==> src/rtl/cpu_ctrl_pkg.sv <==
// Shared types and constants for the 8-bit CPU instruction sequencer.
package cpu_ctrl_pkg;

  localparam int unsigned ADDR_W  = 3;
  localparam int unsigned OP_W    = 4;
  localparam int unsigned INSTR_W = 16;
  localparam int unsigned BYTE_W  = 8;

  typedef enum logic [2:0] {
    FETCH_HI,
    FETCH_LO,
    DECODE,
    EXECUTE,
    HALT
  } state_t;

  localparam logic [OP_W-1:0] OP_NOP = 4'h0;
  localparam logic [OP_W-1:0] OP_LDI = 4'h1;
  localparam logic [OP_W-1:0] OP_ADD = 4'h2;
  localparam logic [OP_W-1:0] OP_SUB = 4'h3;
  localparam logic [OP_W-1:0] OP_JMP = 4'h4;
  localparam logic [OP_W-1:0] OP_JZ  = 4'h5;
  localparam logic [OP_W-1:0] OP_HLT = 4'hF;

  localparam logic [1:0] ALU_PASS = 2'b00;
  localparam logic [1:0] ALU_ADD  = 2'b01;
  localparam logic [1:0] ALU_SUB  = 2'b10;

  // Control word produced by the decoder for one instruction.
  typedef struct packed {
    logic       halt;
    logic       pc_en;
    logic       jump_en;
    logic       reg_we;
    logic [1:0] alu_op;
  } ctrl_t;

  // Jump targets are forced even so the PC stays instruction-aligned.
  function automatic logic [ADDR_W-1:0] jump_target(input logic [INSTR_W-1:0] ins);
    return {ins[ADDR_W-1:1], 1'b0};
  endfunction

endpackage

==> src/rtl/cpu_ctrl_decode.sv <==
// Combinational opcode decoder; its control word is registered by cpu_ctrl_fsm.
module cpu_ctrl_decode
  import cpu_ctrl_pkg::*;
(
  input  logic [OP_W-1:0] opcode,
  input  logic            zero_flag,
  output ctrl_t           ctrl_c
);

  always_comb begin
    ctrl_c       = '0;
    ctrl_c.pc_en = 1'b1;
    case (opcode)
      OP_LDI: begin
        ctrl_c.reg_we = 1'b1;
        ctrl_c.alu_op = ALU_PASS;
      end
      OP_ADD: begin
        ctrl_c.reg_we = 1'b1;
        ctrl_c.alu_op = ALU_ADD;
      end
      OP_SUB: begin
        ctrl_c.reg_we = 1'b1;
        ctrl_c.alu_op = ALU_SUB;
      end
      OP_JMP: ctrl_c.jump_en = 1'b1;
      OP_JZ:  ctrl_c.jump_en = zero_flag;
      OP_HLT: begin
        ctrl_c.pc_en = 1'b0;
        ctrl_c.halt  = 1'b1;
      end
      default: ;  // OP_NOP and unused opcodes 6-E
    endcase
  end

endmodule

==> src/rtl/cpu_ctrl_fsm.sv <==
// Instruction sequencer: two-byte fetch, decode, one-cycle execute, halt.
// Optional CPU_CTRL_SINGLE_STEP_EN adds a step input that gates each instruction fetch.
module cpu_ctrl_fsm
  import cpu_ctrl_pkg::*;
(
  input  logic              clk,
  input  logic              rst,
`ifdef CPU_CTRL_SINGLE_STEP_EN
  input  logic              step,
`endif
  input  logic [ADDR_W-1:0] pc,
  output logic              pc_en,
  output logic              jump_en,
  output logic [ADDR_W-1:0] next_pc_value,
  output logic [ADDR_W-1:0] rom_addr,
  output logic              rom_re,
  input  logic [BYTE_W-1:0] rom_data,
  input  logic              rom_valid,
  input  logic              zero_flag,
  output logic [INSTR_W-1:0] instr,
  output logic              reg_we,
  output logic [1:0]        alu_op,
  output logic              halted
);

  state_t               state, state_n;
  logic [INSTR_W-1:0]   instr_n;
  logic [ADDR_W-1:0]    next_pc_value_n;
  logic                 pc_en_n, jump_en_n, reg_we_n, rom_re_n, halted_n;
  logic [1:0]           alu_op_n;
  logic                 go_c;
  ctrl_t                dec_c;

  cpu_ctrl_decode u_decode (
    .opcode    (instr[INSTR_W-1 -: OP_W]),
    .zero_flag (zero_flag),
    .ctrl_c    (dec_c)
  );

`ifdef CPU_CTRL_SINGLE_STEP_EN
  logic step_q;

  always_ff @(posedge clk or negedge rst) begin
    if (!rst) step_q <= 1'b0;
    else      step_q <= step;
  end

  assign go_c = step & ~step_q;
`else
  assign go_c = 1'b1;
`endif

  // The PC only moves in EXECUTE, so the address follows pc directly and holds during stalls.
  assign rom_addr = (state == FETCH_LO) ? ADDR_W'(pc + ADDR_W'(1)) : pc;

  always_comb begin
    state_n         = state;
    instr_n         = instr;
    next_pc_value_n = next_pc_value;
    rom_re_n        = rom_re;
    halted_n        = halted;
    pc_en_n         = 1'b0;
    jump_en_n       = 1'b0;
    reg_we_n        = 1'b0;
    alu_op_n        = ALU_PASS;
    case (state)
      // rom_re low here means the fetch is not yet armed (after reset or awaiting step).
      FETCH_HI: begin
        if (!rom_re) begin
          rom_re_n = go_c;
        end else if (rom_valid) begin
          instr_n[INSTR_W-1 -: BYTE_W] = rom_data;
          state_n = FETCH_LO;
        end
      end
      FETCH_LO: begin
        if (rom_valid) begin
          instr_n[BYTE_W-1:0] = rom_data;
          rom_re_n = 1'b0;
          state_n  = DECODE;
        end
      end
      DECODE: begin
        if (dec_c.halt) begin
          halted_n = 1'b1;
          state_n  = HALT;
        end else begin
          pc_en_n         = dec_c.pc_en;
          jump_en_n       = dec_c.jump_en;
          reg_we_n        = dec_c.reg_we;
          alu_op_n        = dec_c.alu_op;
          next_pc_value_n = jump_target(instr);
          state_n         = EXECUTE;
        end
      end
      EXECUTE: begin
        rom_re_n = go_c;
        state_n  = FETCH_HI;
      end
      HALT: ;
      default: state_n = FETCH_HI;
    endcase
  end

  always_ff @(posedge clk or negedge rst) begin
    if (!rst) begin
      state         <= FETCH_HI;
      instr         <= '0;
      pc_en         <= 1'b0;
      jump_en       <= 1'b0;
      next_pc_value <= '0;
      rom_re        <= 1'b0;
      reg_we        <= 1'b0;
      alu_op        <= ALU_PASS;
      halted        <= 1'b0;
    end else begin
      state         <= state_n;
      instr         <= instr_n;
      pc_en         <= pc_en_n;
      jump_en       <= jump_en_n;
      next_pc_value <= next_pc_value_n;
      rom_re        <= rom_re_n;
      reg_we        <= reg_we_n;
      alu_op        <= alu_op_n;
      halted        <= halted_n;
    end
  end

endmodule
==> config.mk <==
export PLATFORM = ihp-sg13g2
export DESIGN_NAME = cpu_ctrl_fsm
export DESIGN_NICKNAME = d
export VERILOG_FILES = /design/src/rtl/cpu_ctrl_pkg.sv /design/src/rtl/cpu_ctrl_decode.sv /design/src/rtl/cpu_ctrl_fsm.sv
export SDC_FILE = /design/constraint.sdc
export NUM_CORES = 1
export LEC_CHECK = 0
export ABC_AREA = 1
export BUFFER_PORTS_ARGS = -buffer_cell sg13g2_buf_2
export CORE_MARGIN = 25
export CORE_UTILIZATION = 54
export CTS_CLUSTER_DIAMETER = 40
export DETAILED_ROUTE_END_ITERATION = 8
export PLACE_DENSITY_LB_ADDON = 0.05
export SYNTH_ARGS = -nofsm -noshare
export SYNTH_HDL_FRONTEND = slang
export SYNTH_SLANG_ARGS = --single-unit
==> constraint.sdc <==
create_clock -name clk -period 1.9 [get_ports clk]
set_input_delay 0.095 -clock clk [delete_from_list [all_inputs] [get_ports clk]]
set_output_delay 0.095 -clock clk [all_outputs]
set_load 0.01 [all_outputs]
==> flow_summary.json, run 1 <==
{
  "grt_first_pass_wirelength_um": 6700,
  "crit_required_ns": 1.80,
  "worstPathArrival_ns": 1.01,
  "highest_layer": "Metal4",
  "slowest_stage": "dfrbpq_1",
  "slowest_delay_ns": 0.27,
  "die-area_mm2": 0.0132,
  "cap_violations": 0,
  "wl_um": 4440,
  "route.metal4.wl_um": 75,
  "synthTopCellsByArea": "dfrbpq_1 (60%), nand2_1 (9.9%), o21ai_1 (7.6%)",
  "path_max_fanout": 4,
  "post_cts_resized": 0,
  "clockRootBuffer": "buf_2",
  "rsz0062_at_grt": "no",
  "grt_pass1_vias": 1023,
  "clock.fmax_mhz": 904,
  "syn_area_per_cell_um2": 17.0,
  "grt_usage": 0.0485,
  "post-route-period-util": 0.582,
  "io_buffers": 42,
  "rows": 16,
  "drv_slew": 0,
  "antenna_found_initial": 0,
  "dr.first_iter.drc_count": 65,
  "hpwl_um": 3790,
  "area_growth_pct": 17.7,
  "finalHoldViolCount": 0,
  "n_antenna_cell": 0,
  "synth_seq_area_share": 0.602,
  "power_density_mw_per_mm2": 363,
  "initial_utilization": 0.586,
  "clk_pin_slew_worst_paths_ns": 0.08,
  "final_cell_mix": "buf_2 (47), nand2_1 (31), dfrbpq_1 (28)",
  "cts_max_path_buffers": 2,
  "finalClockSkew_ns": 0.00489,
  "cts_inserted_buffers": 5,
  "num_vias": 984,
  "via_per_inst": 5.32,
  "wl_metal2_um": 2510,
  "metal3WireLength_um": 1860,
  "yosys_warnings": 1,
  "io_pins": 44,
  "core_area_mm2": 0.00389,
  "synth_fp_nets": 149,
  "drt-wirelength-per-cell_um": 24.0,
  "setup_violations": 0,
  "die_h_um": 115,
  "crit_family": "flip-flops",
  "overflow": 0,
  "dr.pass1.iters": 4,
  "drive_gt1_frac": 0.319,
  "final_nets": 202,
  "crit_chain": "inv_4, nor3_2, nand3_1, xnor2_1, buf_2",
  "syn-instance-count": 134,
  "path_class": "reg -> out",
  "critPathLaunch": "state[0]",
  "clk_latency_ns": 0.20,
  "cts_hold_buf": 0,
  "rr_startpoint": "state[2]",
  "path_buf_inv": 2,
  "die_w_um": 115,
  "synth_top_area_cell": "dfrbpq_1",
  "final_common_cell": "buf_2",
  "dp.cells": 180,
  "outcome": "finished clean",
  "gp_congestion": 0.508,
  "final_cells": 185,
  "cts.sinks": 28,
  "synth_seq_cells": 28,
  "worst_hold_path_type": "in -> reg",
  "period_minus_slack_ns": 1.11,
  "grt_max_degree": 9,
  "synthesis.area_mm2": 0.00228,
  "synth_cell_type_count": 21,
  "cts_max_level": 2,
  "antenna_left": 0,
  "p_leak_nw": 89.4,
  "fanout_violations": 0,
  "vdd_drop_max_mv": 4.33,
  "fin_setup_tns_ns": 0,
  "hp-start": "rom_data[1]",
  "yosysTopAreaCellShare": 0.602,
  "slew_headroom": 0.920,
  "drc": 0,
  "cts_setup_buffers": 0,
  "nWellTaps": 0,
  "tightest_slew_ns": 0.200,
  "endpoint_kind": "output pin",
  "cts_tree": "built",
  "start_kind": "flop"
}
sequential cells by signal, summed over array words and instances (netlist names):
register	flops
rom_re	1
alu_op	2
next_pc_value	2
halted	1
state	3
instr	16
pc_en	1
reg_we	1
jump_en	1
per-stage QoR:
step	total power [mW]	hold slack [ns]	cell area [µm²]	worst slack (ns)	utilization
final	0.973	0.0811	2680	0.793	0.689
after global routing	0.997	0.0589	2680	0.684	0.689
after CTS	0.979	0.0732	2680	0.777	0.689
after detailed placement	0.827	0.284	2640	0.869	0.678
after global placement	0.826	0.273	2640	0.931	0.678
after floorplan	0.805	0.192	2280	1.12	-
cell usage after synthesis:
cell and n:
nor2b_1 1, nand2_1 31, buf_16 1, nand3_1 6
nand2_2 4, xor2_1 1, inv_2 2, buf_1 1
a21oi_1 4, tielo 1, inv_4 2, xnor2_1 1
nor3_1 3, buf_4 2, dfrbpq_1 28, nor2_1 2
nand2b_1 2, o21ai_1 19, inv_1 19, nor2_2 3
nor3_2 1
where the power goes:
| part | switching (mW) | internal, mW | total [mW] |
|---|---|---|---|
| sequential | 0 | 0.781 | 0.781 |
| clock | 0.110 | 0.0531 | 0.163 |
| combinational | 0.0168 | 0.0120 | 0.0288 |
| total | 0.126 | 0.846 | 0.973 |
worst min-delay path, delay by kind of cell:
family / cells / cell delay (ns)
AOI/OAI and AO/OA: 1 / 0.06
buffers and inverters: 2 / 0.10
cell type report:
type | instances | area (µm²)
multi-input cells | 78 | 679
tie cells | 1 | 7.26
inverters | 23 | 140
repair buffers | 50 | 439
fillers | 190 | 1210
clock buffers | 5 | 45.4
flip-flops and latches | 28 | 1370
path summary, 6_finish.rpt:
| path | slack (ns) | end | cells after the start |
|---|---|---|---|
| min in group asynchronous | 0.11 | instr[3] | 1 |
| worst max register to register | 0.84 | instr[13] | 8 |
| worst min register to register | 0.30 | instr[9] | 2 |
| worst max-delay path | 0.79 | rom_addr[2] | 5 |
| max in group asynchronous | 1.31 | halted | 3 |
| worst min-delay path | 0.08 | instr[9] | 3 |
cells by family (layout without fill, tap and decap cells):
| logic type | count (synthesis) | count (layout) | share of synthesized area |
|---|---|---|---|
| AND/OR/NAND/NOR | 53 | 53 | 0.193 |
| flip-flops | 28 | 28 | 0.602 |
| buffers and inverters | 27 | 78 | 0.0971 |
| AO/OA/AOI/OAI | 23 | 23 | 0.0916 |
| XOR/XNOR | 2 | 2 | 0.0127 |
| other | 1 | 1 | 0.00318 |
layer usage:
metal,vias up,GRT usage
Metal1,540,-
Metal2,423,0.129
Metal3,21,0.0720
Metal4,0,0
Metal5,-,0
(Power assumes the default switching activity.)
==> run 2, diff against run 1 <==
- ABC_AREA: 1 -> 0
- CORE_ASPECT_RATIO: unset -> 1.25
- CORE_UTILIZATION: 54 -> 45
- clock period: 1.9 -> 1 ns (I/O delays scaled with it)
==> run 2 against run 1 <==
Net effect: wire length is 6.5% lower; critical endpoint unchanged; register-to-register slack worse by 0.76 ns; sequential share of layout area is 0.95 points lower; cell count is 18% lower.
==> flow_summary.json, run 2 <==
{
  "outcome": "finished clean",
  "die_h_um": 128,
  "antenna_found_initial": 0,
  "yosysTopAreaCellShare": 0.633,
  "period_minus_slack_ns": 0.927,
  "yosys_warnings": 1,
  "top_regs": "instr (16), state (3)",
  "drive_gt1_frac": 0.388,
  "die-area_mm2": 0.0143,
  "cts_max_path_buffers": 2,
  "rsz0062_at_grt": "no",
  "dr.pass1.iters": 4,
  "largest_register_ff_count": 16,
  "worst_hold_path_type": "in -> reg",
  "synthesis.area_mm2": 0.00217,
  "vdd_drop_max_mv": 13.4,
  "synth_seq_area_share": 0.633,
  "clk_latency_ns": 0.19,
  "yosysMostFrequentCell": "dfrbpq_1",
  "crit_required_ns": 0.95,
  "grt_first_pass_wirelength_um": 6260,
  "clk_pin_slew_worst_paths_ns": 0.05,
  "endpoint_kind": "output pin",
  "nWellTaps": 0,
  "synth_top_flop_cell": "dfrbpq_1",
  "setup_violations": 0,
  "die_w_um": 112,
  "io_buffers": 42,
  "cts_max_level": 2,
  "synth_fp_nets": 107,
  "clock.fmax_mhz": 1080,
  "gp_congestion": 0.500,
  "cts_inserted_buffers": 5,
  "fin_setup_tns_ns": 0,
  "initial_utilization": 0.466,
  "clockRootBuffer": "buf_4",
  "top_register": "instr",
  "final_nets": 166,
  "start_kind": "flop",
  "syn_area_per_cell_um2": 23.5,
  "p_total_mw": 4.10,
  "synth_seq_cells": 28,
  "cts.sinks": 28,
  "hpwl_um": 3400,
  "syn-instance-count": 92,
  "n_antenna_cell": 0,
  "fanout_violations": 0,
  "finalClockSkew_ns": 0.00345,
  "path_class": "reg -> out",
  "cts_setup_buffers": 0,
  "cts_hold_buf": 0,
  "utilization": 0.591,
  "io_pins": 44,
  "core_area_mm2": 0.00464,
  "post-route-period-util": 0.927,
  "grt_max_degree": 9,
  "dr.first_iter.drc_count": 19,
  "drt-wirelength-per-cell_um": 27.3,
  "slew_headroom": 0.912,
  "dp.cells": 144,
  "drc": 0,
  "wl_um": 4160,
  "grt_usage": 0.0419,
  "cts_tree": "built",
  "final_cell_mix": "buf_2 (43), dfrbpq_1 (25), mux2_1 (18)",
  "area_growth_pct": 26.6,
  "cap_violations": 0,
  "finalHoldViolCount": 0,
  "rows": 20,
  "synthTopCellsByArea": "dfrbpq_1 (63%), mux2_1 (15%), nand2b_1 (3.4%)",
  "tightest_slew_ns": 0.222,
  "path_max_fanout": 6,
  "antenna_left": 0,
  "grt_pass1_vias": 905,
  "overflow": 0,
  "stdcell_area_mm2": 0.00274,
  "yosys-top-cells-count": "dfrbpq_1 (28), mux2_1 (18), nand2b_1 (8)",
  "final_cells": 152,
  "num_vias": 838,
  "synth_cell_type_count": 24,
  "synth_top_area_cell": "dfrbpq_1",
  "final_common_cell": "buf_2",
  "via_per_inst": 5.51,
  "worstPathArrival_ns": 0.88,
  "nFillCells": 248,
  "drv_slew": 0,
  "p_leak_nw": 135,
  "power_density_mw_per_mm2": 1490,
  "place_area_mm2": 0.00263
}
-- run 2: cell type report --
cell class                      count  area (µm²)  area share
Inverter                            1        5.44     0.00198
Tie cell                            1        7.26     0.00265
Sequential cell                    28        1380       0.502
Timing Repair Buffer               55         501       0.183
Clock buffer                        8        94.3      0.0344
Multi-Input combinational cell     59         758       0.276
-- run 2: stage by stage --
step	hold slack, ns	worst slack [ns]
finish	0.0522	0.0729
CTS	0.0408	0.0148
global placement	0.244	0.139
floorplan	0.147	0.0178
global route	0.0363	0.00335
detailed placement	0.251	0.0997
-- run 2: power breakdown --
| group | total (mW) | switching [mW] | internal (mW) |
|---|---|---|---|
| Combinational | 1.32 | 0.576 | 0.747 |
| Clock | 0.439 | 0.221 | 0.218 |
| Sequential | 2.34 | 0.177 | 2.16 |
| Total | 4.10 | 0.974 | 3.12 |
-- run 2: cells by family after synthesis --
| group | count (synthesis) | share of synthesized area |
|---|---|---|
| AO/OA/AOI/OAI | 5 | 0.0259 |
| XOR/XNOR | 3 | 0.0201 |
| multiplexers | 18 | 0.151 |
| buffers and inverters | 4 | 0.0193 |
| flip-flops | 28 | 0.633 |
| other | 1 | 0.00335 |
| AND/OR/NAND/NOR | 33 | 0.147 |
-- run 2: final timing paths --
kind	start	endpoint	slack [ns]	cells after the start
max	state[1]	rom_addr[2]	0.07	5
min	zero_flag	jump_en	0.05	3
max reg2reg	state[2]	instr[11]	0.08	4
min reg2reg	halted	halted	0.29	1
max in group asynchronous	rst	instr[1]	0.64	2
min in group asynchronous	rst	instr[5]	0.07	1
-- run 2: repair_timing --
| item | 4_1_cts | 5_1_grt |
|---|---|---|
| pin swaps | 0 | 1 |
| endpoints found under the setup margin | 2 | 3 |
| gates resized for setup | 2 | 4 |
-- run 2: worst max-delay path, stage by stage (launching register included) --
cell,delay (ns)
dfrbpq_2,0.21
buf_2,0.10
nor2b_2,0.07
nand3_1,0.10
xnor2_1,0.11
buf_2,0.09
-- run 2: per-layer routing --
layer | share of wire | track usage | wire length [µm]
Metal2 | 0.56 | 0.111 | 2310
Metal3 | 0.43 | 0.0626 | 1810
Metal4 | 0.0094 | 0 | 39
Metal5 | 0 | 0 | 0
==> run 3, diff against run 2 <==
- PLACE_DENSITY: unset -> 0.76
- PLACE_DENSITY_LB_ADDON: 0.05 -> unset
==> run 3 against run 2 <==
Net effect: via count decreased by 1.4%; combinational power about the same; count of clock-buffer cells in the layout stayed put; critical path type unchanged; largest cell class unchanged; highest routed layer unchanged.
==> flow_summary.json, run 3 (synthesis results as in run 2) <==
{
  "setup_violations": 0,
  "grt_pass1_vias": 884,
  "grt_usage": 0.0427,
  "path_class": "reg -> out",
  "wl_metal2_um": 2640,
  "dr.first_iter.drc_count": 53,
  "utilization": 0.583,
  "route.metal4.wl_um": 34,
  "start_kind": "flop",
  "vdd_drop_max_mv": 11.9,
  "cts_inserted_buffers": 5,
  "cts_hold_buf": 0,
  "area_growth_pct": 25.0,
  "final_nets": 164,
  "final_common_cell": "buf_2",
  "final_cell_mix": "buf_2 (43), dfrbpq_1 (26), mux2_1 (18)",
  "crit_required_ns": 0.95,
  "place_area_mm2": 0.00260,
  "fin_setup_tns_ns": 0,
  "cts.sinks": 28,
  "hpwl_um": 3520,
  "worst_hold_path_type": "in -> reg",
  "top_register": "instr",
  "tightest_slew_ns": 0.226,
  "cts_tree": "built",
  "reg2reg_depth": 4,
  "grt_first_pass_wirelength_um": 6330,
  "slew_headroom": 0.910,
  "grt_max_degree": 9,
  "initial_utilization": 0.466,
  "drv_slew": 0,
  "slowest_stage": "dfrbpq_1",
  "outcome": "finished clean",
  "highest_layer": "Metal4",
  "num_vias": 826,
  "cts_max_level": 2,
  "cts_setup_buffers": 0,
  "wl_um": 4340,
  "endpoint_kind": "output pin",
  "period_minus_slack_ns": 0.928,
  "finalClockSkew_ns": 0.00378,
  "clock.fmax_mhz": 1080,
  "clk_latency_ns": 0.19,
  "nWellTaps": 0,
  "antenna_left": 0,
  "rsz0062_at_grt": "no",
  "dr.pass1.iters": 4,
  "io_buffers": 42,
  "die_h_um": 128,
  "gp_congestion": 0.529,
  "cts_max_path_buffers": 2,
  "largest_register_ff_count": 16,
  "worstPathArrival_ns": 0.88,
  "n_antenna_cell": 0,
  "drt-wirelength-per-cell_um": 28.9,
  "p_leak_nw": 137,
  "io_pins": 44,
  "antenna_found_initial": 0,
  "post-route-period-util": 0.928,
  "cap_violations": 0,
  "drive_gt1_frac": 0.373,
  "fanout_violations": 0,
  "rows": 20,
  "die-area_mm2": 0.0143,
  "die_w_um": 112,
  "power_density_mw_per_mm2": 1510,
  "metal3WireLength_um": 1670,
  "slowest_delay_ns": 0.23,
  "stdcell_area_mm2": 0.00271,
  "drc": 0,
  "p_total_mw": 4.09,
  "finalHoldViolCount": 0,
  "path_max_fanout": 6,
  "whs_path_depth": 3,
  "clockRootBuffer": "buf_4",
  "clk_pin_slew_worst_paths_ns": 0.05,
  "top_regs": "instr (16), state (3)",
  "via_per_inst": 5.51,
  "crit_chain": "nand2b_1, nor2_1, xor2_1, buf_2",
  "overflow": 0,
  "core_area_mm2": 0.00464
}
run 3: changes by cell type in the layout (fill, tap and decap cells not counted), sizes merged:
| cell | before | now |
|---|---|---|
| buf | 63 | 61 |
run 3: layout make-up:
cell class / count / area [µm²]
Clock buffer: 8 / 94.3
Inverter: 1 / 5.44
Tie cell: 1 / 7.26
Sequential cell: 28 / 1380
Fill cell: 252 / 1940
Timing Repair Buffer: 53 / 470
Multi-Input combinational cell: 59 / 757
run 3: routing by layer:
layer   vias to the layer above  track usage
Metal2                      364        0.114
Metal4                        0            0
Metal1                      457            -
Metal5                        -            0
Metal3                        5       0.0632
run 3: report_power, final:
group,switching [mW],internal [mW]
Combinational,0.582,0.715
Sequential,0.183,2.15
Clock,0.236,0.219
run 3: worst paths after layout:
path,endpoint,slack [ns],from
setup / recovery,rom_addr[0],0.07,state[1]
setup reg to reg,instr[12],0.09,state[2]
min in group asynchronous,instr[12],0.08,rst
hold reg to reg,halted,0.29,halted
hold / removal,jump_en,0.04,zero_flag
max in group asynchronous,instr[11],0.62,rst
run 3: critical path: cells and delay by family, from the launching register on:
kind / cells / cell delay (ns)
XOR/XNOR: 1 / 0.12
flip-flops: 1 / 0.23
AND/OR/NAND/NOR: 2 / 0.23
buffers and inverters: 1 / 0.10
run 3: stage by stage:
stage	instances	worst slack [ns]	hold slack [ns]
global placement	142	0.0975	0.235
global route	150	0.0140	0.0291
CTS	150	0.00370	0.0375
finish	150	0.0718	0.0444
floorplan	92	0.0178	0.147
detailed placement	142	0.0533	0.249
run 3: timing repair:
action                                  in CTS  in global routing
endpoints found under the setup margin       0                  4
resized for setup                            0                  3
endpoints found under the hold margin        0                  0
